**config.mk**
```make
export PLATFORM = asap7
export DESIGN_NAME = ysyx_22040386_lsu_flat
export DESIGN_NICKNAME = d
export VERILOG_FILES = /design/src/rtl/ysyx_22040386_pkg.sv /design/src/rtl/ysyx_22040386_lsu_if.sv /design/src/rtl/ysyx_22040386_load_ext.sv /design/src/rtl/ysyx_22040386_lsu.sv /design/src/flat_wrapper.sv
export SDC_FILE = /design/constraint.sdc
export NUM_CORES = 1
export LEC_CHECK = 0
export ABC_AREA = 1
export BUFFER_PORTS_ARGS = -buffer_cell BUFx2_ASAP7_75t_R
export CAP_MARGIN = 20
export CORE_UTILIZATION = 45
export CORNER = TC
export DETAILED_ROUTE_END_ITERATION = 10
export PLACE_DENSITY_LB_ADDON = 0.2
export SYNTH_ARGS = -nofsm -noshare
export SYNTH_HDL_FRONTEND = slang
export SYNTH_HIERARCHICAL = 1
export SYNTH_MINIMUM_KEEP_SIZE = 0
export SYNTH_SLANG_ARGS = --single-unit
```
**constraint.sdc**
```tcl
# times in ps, capacitances in fF
create_clock -name clk -period 310 [get_ports clk]
set_clock_uncertainty 5 [all_clocks]
set_input_delay 46.5 -clock clk [delete_from_list [all_inputs] [get_ports clk]]
set_output_delay 46.5 -clock clk [all_outputs]
set_load 0.5 [all_outputs]
```
**src/rtl/ysyx_22040386_pkg.sv**
```systemverilog
// Shared definitions for the ysyx_22040386 load/store unit: FSM states,
// funct3 mask encodings and the alignment/strobe helpers.
package ysyx_22040386_pkg;

    localparam int XLEN = 64;

    typedef enum logic [1:0] {
        IDLE = 2'd0,
        REQ  = 2'd1,
        RSP  = 2'd2,
        DONE = 2'd3
    } lsu_state_e;

    localparam logic [2:0] MASK_B  = 3'b000;
    localparam logic [2:0] MASK_H  = 3'b001;
    localparam logic [2:0] MASK_W  = 3'b010;
    localparam logic [2:0] MASK_D  = 3'b011;
    localparam logic [2:0] MASK_BU = 3'b100;
    localparam logic [2:0] MASK_HU = 3'b101;
    localparam logic [2:0] MASK_WU = 3'b110;

    // An access is aligned when the offset has no bits below the access size.
    function automatic logic misaligned(input logic [2:0] off, input logic [1:0] size_log2);
        logic [2:0] low_bits;
        case (size_log2)
            2'd0:    low_bits = 3'b000;
            2'd1:    low_bits = 3'b001;
            2'd2:    low_bits = 3'b011;
            2'd3:    low_bits = 3'b111;
            default: low_bits = 3'b111;
        endcase
        return (off & low_bits) != 3'b000;
    endfunction

    function automatic logic [7:0] strobe(input logic [2:0] off, input logic [1:0] size_log2);
        logic [7:0] base;
        case (size_log2)
            2'd0:    base = 8'h01;
            2'd1:    base = 8'h03;
            2'd2:    base = 8'h0F;
            2'd3:    base = 8'hFF;
            default: base = 8'h00;
        endcase
        return base << off;
    endfunction

endpackage

```
**src/rtl/ysyx_22040386_lsu_if.sv**
```systemverilog
// Single-outstanding valid/ready data-memory port between the LSU (master)
// and the data memory (slave).
interface ysyx_22040386_lsu_if;
    import ysyx_22040386_pkg::*;

    logic            o_mem_req_valid;
    logic            i_mem_req_ready;
    logic [XLEN-1:0] o_mem_addr;
    logic            o_mem_wen;
    logic [XLEN-1:0] o_mem_wdata;
    logic [7:0]      o_mem_wstrb;
    logic            i_mem_rsp_valid;
    logic [XLEN-1:0] i_mem_rdata;

    modport master (
        output o_mem_req_valid, o_mem_addr, o_mem_wen, o_mem_wdata, o_mem_wstrb,
        input  i_mem_req_ready, i_mem_rsp_valid, i_mem_rdata
    );

    modport slave (
        input  o_mem_req_valid, o_mem_addr, o_mem_wen, o_mem_wdata, o_mem_wstrb,
        output i_mem_req_ready, i_mem_rsp_valid, i_mem_rdata
    );

endinterface

```
**src/rtl/ysyx_22040386_load_ext.sv**
```systemverilog
// Load data formatter: shifts the addressed bytes of an aligned 8-byte word
// down to bit 0 and sign/zero extends them according to funct3.
module ysyx_22040386_load_ext
    import ysyx_22040386_pkg::*;
(
    input  logic [XLEN-1:0] i_rdata,
    input  logic [2:0]      i_off,
    input  logic [2:0]      i_mask,
    output logic [XLEN-1:0] o_data
);

    logic [XLEN-1:0] w_raw;

    // Byte-lane shift followed by width-dependent extension.
    always_comb begin
        w_raw  = i_rdata >> {i_off, 3'b000};
        o_data = w_raw;
        case (i_mask)
            MASK_B:  o_data = {{56{w_raw[7]}},  w_raw[7:0]};
            MASK_H:  o_data = {{48{w_raw[15]}}, w_raw[15:0]};
            MASK_W:  o_data = {{32{w_raw[31]}}, w_raw[31:0]};
            MASK_D:  o_data = w_raw;
            MASK_BU: o_data = {56'h0, w_raw[7:0]};
            MASK_HU: o_data = {48'h0, w_raw[15:0]};
            MASK_WU: o_data = {32'h0, w_raw[31:0]};
            default: o_data = w_raw;
        endcase
    end

endmodule

```
**src/rtl/ysyx_22040386_lsu.sv**
```systemverilog
// MEM-stage load/store unit: accepts one execute bundle at a time, runs at most
// one memory transaction, and presents a registered writeback bundle to WB.
module ysyx_22040386_lsu
    import ysyx_22040386_pkg::*;
(
    input  logic                 clk,
    input  logic                 rst_n,
    input  logic                 i_valid,
    output logic                 o_ready,
    input  logic [XLEN-1:0]      i_ALUresult,
    input  logic [XLEN-1:0]      i_reg_wr_data,
    input  logic [XLEN-1:0]      i_mem_wr_data,
    input  logic [2:0]           i_mem_mask,
    input  logic                 i_MemRead,
    input  logic                 i_MemWrite,
    input  logic                 i_RegWrite,
    input  logic [4:0]           i_reg_wr_addr,
    ysyx_22040386_lsu_if.master  mem,
    output logic                 o_valid,
    input  logic                 i_ready,
    output logic [4:0]           o_reg_wr_addr,
    output logic                 o_RegWrite,
    output logic [XLEN-1:0]      o_reg_wr_data,
    output logic                 o_misalign
);

    lsu_state_e      r_state,  w_state_n;
    logic [XLEN-1:0] r_addr,   w_addr_n;
    logic [XLEN-1:0] r_wdata,  w_wdata_n;
    logic [7:0]      r_wstrb,  w_wstrb_n;
    logic            r_wen,    w_wen_n;
    logic [2:0]      r_off,    w_off_n;
    logic [2:0]      r_mask,   w_mask_n;
    logic [4:0]      r_rd,     w_rd_n;
    logic            r_rw,     w_rw_n;
    logic [XLEN-1:0] r_data,   w_data_n;
    logic            r_mis,    w_mis_n;
    logic [2:0]      w_off;
    logic            w_mis;
    logic [XLEN-1:0] w_ext;

    ysyx_22040386_load_ext u_load_ext (
        .i_rdata (mem.i_mem_rdata),
        .i_off   (r_off),
        .i_mask  (r_mask),
        .o_data  (w_ext)
    );

    // Next-state and next-register logic; the bundle is latched only in IDLE.
    always_comb begin
        w_off     = i_ALUresult[2:0];
        w_mis     = misaligned(w_off, i_mem_mask[1:0]);
        w_state_n = r_state;
        w_addr_n  = r_addr;
        w_wdata_n = r_wdata;
        w_wstrb_n = r_wstrb;
        w_wen_n   = r_wen;
        w_off_n   = r_off;
        w_mask_n  = r_mask;
        w_rd_n    = r_rd;
        w_rw_n    = r_rw;
        w_data_n  = r_data;
        w_mis_n   = r_mis;
        case (r_state)
            IDLE: begin
                if (i_valid) begin
                    w_addr_n  = {i_ALUresult[XLEN-1:3], 3'b000};
                    w_off_n   = w_off;
                    w_mask_n  = i_mem_mask;
                    w_wen_n   = i_MemWrite;
                    w_rd_n    = i_reg_wr_addr;
                    w_rw_n    = i_RegWrite;
                    w_mis_n   = 1'b0;
                    w_wstrb_n = i_MemWrite ? strobe(w_off, i_mem_mask[1:0]) : 8'h00;
                    w_wdata_n = i_MemWrite ? (i_mem_wr_data << {w_off, 3'b000}) : 64'h0;
                    if (!(i_MemRead || i_MemWrite)) begin
                        w_data_n  = i_reg_wr_data;
                        w_state_n = DONE;
                    end else if (w_mis) begin
                        w_mis_n   = 1'b1;
                        w_rw_n    = 1'b0;
                        w_data_n  = 64'h0;
                        w_state_n = DONE;
                    end else begin
                        w_data_n  = 64'h0;
                        w_state_n = REQ;
                    end
                end else begin
                    w_state_n = IDLE;
                end
            end
            REQ: begin
                // A response seen here is a protocol error and is dropped.
                if (mem.i_mem_req_ready) begin
                    w_state_n = RSP;
                end else begin
                    w_state_n = REQ;
                end
            end
            RSP: begin
                if (mem.i_mem_rsp_valid) begin
                    w_data_n  = r_wen ? 64'h0 : w_ext;
                    w_state_n = DONE;
                end else begin
                    w_state_n = RSP;
                end
            end
            DONE: begin
                if (i_ready) begin
                    w_state_n = IDLE;
                end else begin
                    w_state_n = DONE;
                end
            end
            default: w_state_n = IDLE;
        endcase
    end

    // State and bundle registers.
    always_ff @(posedge clk or negedge rst_n) begin
        if (!rst_n) begin
            r_state <= IDLE;
            r_addr  <= 64'h0;
            r_wdata <= 64'h0;
            r_wstrb <= 8'h00;
            r_wen   <= 1'b0;
            r_off   <= 3'b000;
            r_mask  <= 3'b000;
            r_rd    <= 5'd0;
            r_rw    <= 1'b0;
            r_data  <= 64'h0;
            r_mis   <= 1'b0;
        end else begin
            r_state <= w_state_n;
            r_addr  <= w_addr_n;
            r_wdata <= w_wdata_n;
            r_wstrb <= w_wstrb_n;
            r_wen   <= w_wen_n;
            r_off   <= w_off_n;
            r_mask  <= w_mask_n;
            r_rd    <= w_rd_n;
            r_rw    <= w_rw_n;
            r_data  <= w_data_n;
            r_mis   <= w_mis_n;
        end
    end

    assign o_ready             = (r_state == IDLE);
    assign o_valid             = (r_state == DONE);
    assign mem.o_mem_req_valid = (r_state == REQ);
    assign mem.o_mem_addr      = r_addr;
    assign mem.o_mem_wen       = r_wen;
    assign mem.o_mem_wdata     = r_wdata;
    assign mem.o_mem_wstrb     = r_wstrb;
    assign o_reg_wr_addr       = r_rd;
    assign o_RegWrite          = r_rw;
    assign o_reg_wr_data       = r_data;
    assign o_misalign          = r_mis;

endmodule

```
**src/flat_wrapper.sv**
```systemverilog
// flat-port wrapper written by rule: the top's interface ports become plain ports
module ysyx_22040386_lsu_flat import ysyx_22040386_pkg::*;
  (clk, rst_n, i_valid, o_ready, i_ALUresult, i_reg_wr_data, i_mem_wr_data, i_mem_mask, i_MemRead, i_MemWrite, i_RegWrite, i_reg_wr_addr, o_valid, i_ready, o_reg_wr_addr, o_RegWrite, o_reg_wr_data, o_misalign, mem_o_mem_req_valid, mem_o_mem_addr, mem_o_mem_wen, mem_o_mem_wdata, mem_o_mem_wstrb, mem_i_mem_req_ready, mem_i_mem_rsp_valid, mem_i_mem_rdata);
  ysyx_22040386_lsu_if mem_i ();
  input  logic clk;
  input  logic rst_n;
  input  logic i_valid;
  output logic o_ready;
  input  logic [XLEN-1:0] i_ALUresult;
  input  logic [XLEN-1:0] i_reg_wr_data;
  input  logic [XLEN-1:0] i_mem_wr_data;
  input  logic [2:0] i_mem_mask;
  input  logic i_MemRead;
  input  logic i_MemWrite;
  input  logic i_RegWrite;
  input  logic [4:0] i_reg_wr_addr;
  output logic o_valid;
  input  logic i_ready;
  output logic [4:0] o_reg_wr_addr;
  output logic o_RegWrite;
  output logic [XLEN-1:0] o_reg_wr_data;
  output logic o_misalign;
  output wire logic [$bits(mem_i.o_mem_req_valid)-1:0] mem_o_mem_req_valid;
  output wire logic [$bits(mem_i.o_mem_addr)-1:0] mem_o_mem_addr;
  output wire logic [$bits(mem_i.o_mem_wen)-1:0] mem_o_mem_wen;
  output wire logic [$bits(mem_i.o_mem_wdata)-1:0] mem_o_mem_wdata;
  output wire logic [$bits(mem_i.o_mem_wstrb)-1:0] mem_o_mem_wstrb;
  input wire logic [$bits(mem_i.i_mem_req_ready)-1:0] mem_i_mem_req_ready;
  input wire logic [$bits(mem_i.i_mem_rsp_valid)-1:0] mem_i_mem_rsp_valid;
  input wire logic [$bits(mem_i.i_mem_rdata)-1:0] mem_i_mem_rdata;
  assign mem_o_mem_req_valid = mem_i.o_mem_req_valid;
  assign mem_o_mem_addr = mem_i.o_mem_addr;
  assign mem_o_mem_wen = mem_i.o_mem_wen;
  assign mem_o_mem_wdata = mem_i.o_mem_wdata;
  assign mem_o_mem_wstrb = mem_i.o_mem_wstrb;
  assign mem_i.i_mem_req_ready = mem_i_mem_req_ready;
  assign mem_i.i_mem_rsp_valid = mem_i_mem_rsp_valid;
  assign mem_i.i_mem_rdata = mem_i_mem_rdata;
  ysyx_22040386_lsu u_core (.clk(clk), .rst_n(rst_n), .i_valid(i_valid), .o_ready(o_ready), .i_ALUresult(i_ALUresult), .i_reg_wr_data(i_reg_wr_data), .i_mem_wr_data(i_mem_wr_data), .i_mem_mask(i_mem_mask), .i_MemRead(i_MemRead), .i_MemWrite(i_MemWrite), .i_RegWrite(i_RegWrite), .i_reg_wr_addr(i_reg_wr_addr), .mem(mem_i), .o_valid(o_valid), .i_ready(i_ready), .o_reg_wr_addr(o_reg_wr_addr), .o_RegWrite(o_RegWrite), .o_reg_wr_data(o_reg_wr_data), .o_misalign(o_misalign));
endmodule
```
==> implementation parameters <==
Parameter                              Value

Run status
  Run status ... complete, but fails checks
  Violated checks ... setup timing

Critical path
  Reg2Reg Launch Point ... u_core/r_off[0]$_DFFE_PN0P_
  Maximum net fanout on the critical path ... 9
  Crit. Startpoint ... u_core/r_off[0]$_DFFE_PN0P_
  Reg2reg setup slack ... -46 ps
  Data arrival time of the worst path ... 411 ps
  Capture point of the worst reg-to-reg path ... u_core/o_reg_wr_data[32]$_DFFE_PN0P_
  Type of element launching the critical path ... flop
  Crit path capture type ... flop
  Required time of the worst setup path ... 365 ps
  Cell count of the worst reg-to-reg path ... 12
  Setup Crit Path Kind ... flop to flop

Pwr
  IR Drop Worst-Case VDD ... 8.74 mV
  P_sw ... 2470 uW
  Total power divided by cell area ... 18300 nW/um2
  Design internal power ... 3190 uW
  Share of total power consumed by net switching ... 43.6%
  Sequential share of power ... 25.4%
  Relative contribution of the clock network to total power ... 11.1%
  Relative contribution of combinational cells to total power ... 63.5%
  Leakage Power ... 0.239 uW

STA
  Final critical-path share of the clock period ... 115%
  Maximum clock frequency ... 2810 MHz
  Final Hold Fails ... 0
  Pin slew with the least headroom to its limit ... 205 ps
  Final setup margin ... -46.0 ps
  Post-layout minimum cycle time ... 356 ps
  Normalized max-slew margin ... 36.0%
  Count of pins over their slew limit ... 0
  Count of endpoints failing setup in the final report ... 63
  Setup repair after global routing missed its margin ... yes

Drt
  DRC violations left ... 0
  WL/cell ... 2.29 um
  Via count of the routed design ... 20886
  Post-DRT Antenna Nets ... 0
  Number of DRC violations after detailed-routing iteration 0 ... 455
  Total detailed-routing wirelength ... 7030 um
  TritonRoute pass-1 iters ... 4
  Detail-routed via count per cell ... 6.81

Finish
  Total inserted antenna cells ... 0
  Core Util, Final ... 61.4%
  FF/Latch Area ... 80.7 um2
  Fin nets ... 3167
  Layout Cell Area excl Fill ... 310 um2
  Proportion of layout cells with a drive suffix above 1 ... 37.8%
  Filler cell count in the final layout ... 2704
  Area Overhead vs Synth ... 34.9%
  Multi-input gate area in the final layout ... 125 um2

Synthesis
  Share of the yosys chip area belonging to registers ... 35.2%
  Mean instance size in the synthesized netlist ... 0.120 um2
  Number of warnings printed during yosys synthesis ... 34
  Synthesized area ... 230 um2
  Mapped Cells ... 1908
  Yosys cell types ... 31
  Number of flip-flops and latches in the synthesized netlist ... 213

Clock tree
  Clock H-tree levels ... 1
  Clk Tree Root Cell ... BUFx8_ASAP7_75t_R
  Clock insertion delay at the later pin of the skew report ... 84 ps
  Clock slew at reported path FFs ... 23 ps
  TritonCTS clock tree ... built
  CTS buffer count ... 14
  Buffer levels on the longest clock path ... 3
  Number of clock sinks seen by CTS ... 213

Floorplanning
  Floorplan Core Area ... 505 um2
  Full die area ... 605 um2
  Die extent in y ... 24.6 um
  Die X-Extent ... 24.6 um
  Effective utilization at floorplan ... 45.5%
  Ports ... 484
  Placement Rows ... 83

Hold path
  Launch point of the worst hold path ... i_mem_wr_data[44]
  Class of the most critical hold timing path ... input pin to flop
  Hold Path End ... u_core/mem.o_mem_wdata[60]$_DFFE_PN0P_
  Count of cells along the worst hold path ... 5

Flow run
  Max-cap violation count ... 0

GRT
  Remaining global-route overflow ... 0
  First-pass GRT wire length ... 10700 um
  Vias in the first global route ... 19341
  Pin count of the biggest net entering global routing ... 103
  Gr usage total ... 13.7%

Placement
  Routability cong. ... 0.595
  HPWL reported at the end of detailed placement ... 5420 um
  Worst slack, placed ... -49.7 ps
  Placed Instance Area ... 280 um2
  Port Buf Inserts ... 480
==> Yosys cell counts, drive strengths merged <==
cell type	instances	area share [%]
INV	284	5.4
NAND2	235	9.0
DFFASRHQN	213	35
OAI21	202	10
AO21	198	7.5
NOR2	188	7.2
BUF	146	5.2
AOI21	133	6.8
AND3	86	3.3
AND2	74	2.8
OA21	48	2.1
NAND3	33	2.3
OR3	31	1.2
OR2	18	0.69
OA211	7	0.36
AND4	2	0.089
AO22	2	0.11
OAI22	2	0.13
OR4	2	0.089
AOI211	1	0.076
AOI22	1	0.063
TIEHI	1	0.019
TIELO	1	0.019
==> kinds of logic (layout without fill, tap and decap cells) <==
| family | Yosys count | count (layout) | synth area share (%) |
|---|---|---|---|
| DFF | 213 | 213 | 35.2 |
| and+or+nand+nor | 669 | 669 | 26.7 |
| other | 2 | 216 | 0.0381 |
| buffers and inverters | 430 | 1209 | 10.7 |
| AOI/OAI and AO/OA | 594 | 594 | 27.4 |
==> state kept, by name (all words and copies together) (netlist names) <==
name                    cells
u_core/o_reg_wr_data       64
u_core/o_reg_wr_addr        5
u_core/r_off                3
u_core/o_RegWrite           1
u_core/r_mask               3
u_core/mem.o_mem_wen        1
u_core/r_state              2
u_core/mem.o_mem_wstrb      8
u_core/mem.o_mem_addr      61
u_core/o_misalign           1
u_core/mem.o_mem_wdata     64
==> worst max-delay path by stage <==
stage | depth (start not counted) | to | slack (ps)
CTS | 12 | u_core/o_reg_wr_data[32]$_DFFE_PN0P_ | -40
global placement | 12 | u_core/o_reg_wr_data[63]$_DFFE_PN0P_ | -49
detailed placement | 12 | u_core/o_reg_wr_data[63]$_DFFE_PN0P_ | -50
global route | 12 | u_core/o_reg_wr_data[28]$_DFFE_PN0P_ | -57
floorplan | 14 | u_core/o_reg_wr_data[49]$_DFFE_PN0P_ | -36
finish | 12 | u_core/o_reg_wr_data[32]$_DFFE_PN0P_ | -46
==> worst max-delay path, stage by stage, from the launching register on <==
cell and delay, ps:
DFFASRHQNx1_ASAP7_75t_R 69, INVx3_ASAP7_75t_R 27, BUFx3_ASAP7_75t_R 26, NAND2x1_ASAP7_75t_R 13, AOI21x1_ASAP7_75t_R 18, OAI21x1_ASAP7_75t_R 15
AOI21x1_ASAP7_75t_R 18, NOR2x2_ASAP7_75t_R 27, BUFx10_ASAP7_75t_R 35, NAND3x1_ASAP7_75t_R 15, AND3x1_ASAP7_75t_R 29, AOI21x1_ASAP7_75t_R 12
OAI21x1_ASAP7_75t_R 14
==> power groups by stage <==
| stage | combinational (uW) | clock (uW) | sequential (uW) |
|---|---|---|---|
| 3_5_place_dp | 3350 | 0 | 1450 |
| 3_3_place_gp | 3330 | 0 | 1450 |
| 5_1_grt | 3760 | 656 | 1460 |
| 2_1_floorplan | 2530 | 0 | 1430 |
| 4_1_cts | 3550 | 633 | 1440 |
| 6_report | 3600 | 629 | 1440 |
==> per-stage QoR <==
stage	power, uW	hold WS, ps	setup TNS, ps	cells
3_5_place_dp	4800	49.1	-2400	2738
4_1_cts	5620	0.468	-2101	3059
5_1_grt	5870	0.924	-3076	3067
3_3_place_gp	4780	50.3	-2203	2738
2_1_floorplan	3950	20.3	-1360	2122
6_report	5660	3.44	-2365	3067
==> metal layers <==
metal	wire, um	share of wire [%]	global-route usage [%]
M2	2470	35	31.2
M3	3390	48	27.7
M4	796	11	3.91
M5	373	5.3	4.35
M6	0	0	0
M7	0	0	0
==> placed cells by master (no fill, tap or decap), types with 6 or more instances in the layout <==
cell type,netlist,routed
BUFx2_ASAP7_75t_R,92,763
INVx1_ASAP7_75t_R,280,275
NAND2x1_ASAP7_75t_R,234,226
DFFASRHQNx1_ASAP7_75t_R,213,213
TIEHIx1_ASAP7_75t_R,1,213
OAI21x1_ASAP7_75t_R,202,202
AO21x1_ASAP7_75t_R,198,197
NOR2x1_ASAP7_75t_R,185,182
AOI21x1_ASAP7_75t_R,133,133
BUFx3_ASAP7_75t_R,44,88
AND3x1_ASAP7_75t_R,85,85
AND2x2_ASAP7_75t_R,74,73
OA21x2_ASAP7_75t_R,48,48
BUFx6f_ASAP7_75t_R,8,38
NAND3x1_ASAP7_75t_R,33,33
OR3x1_ASAP7_75t_R,31,31
OR2x2_ASAP7_75t_R,18,18
BUFx16f_ASAP7_75t_R,0,12
NAND2x2_ASAP7_75t_R,1,9
BUFx10_ASAP7_75t_R,0,7
OA211x2_ASAP7_75t_R,7,7
NOR2x2_ASAP7_75t_R,3,6
==> layout make-up <==
type	count	area share [%]
Multi-Input combinational cell	1263	40.4
Sequential cell	213	26.1
Timing Repair Buffer	902	23.2
Inverter	284	4.09
Tie cell	216	3.05
Clock buffer	20	1.56
Tap cell	166	1.56
Clock inverter	3	0.0988
==> repair_timing <==
item                                    CTS  global route
hold buffers                            281             0
setup buffers                            13             8
cloned                                    4             2
endpoints found under the hold margin   190             0
endpoints found under the setup margin   63            76
pin swaps                                14            12
gates resized for setup                  37            17
No activity file was read; power rests on OpenSTA's default activity.
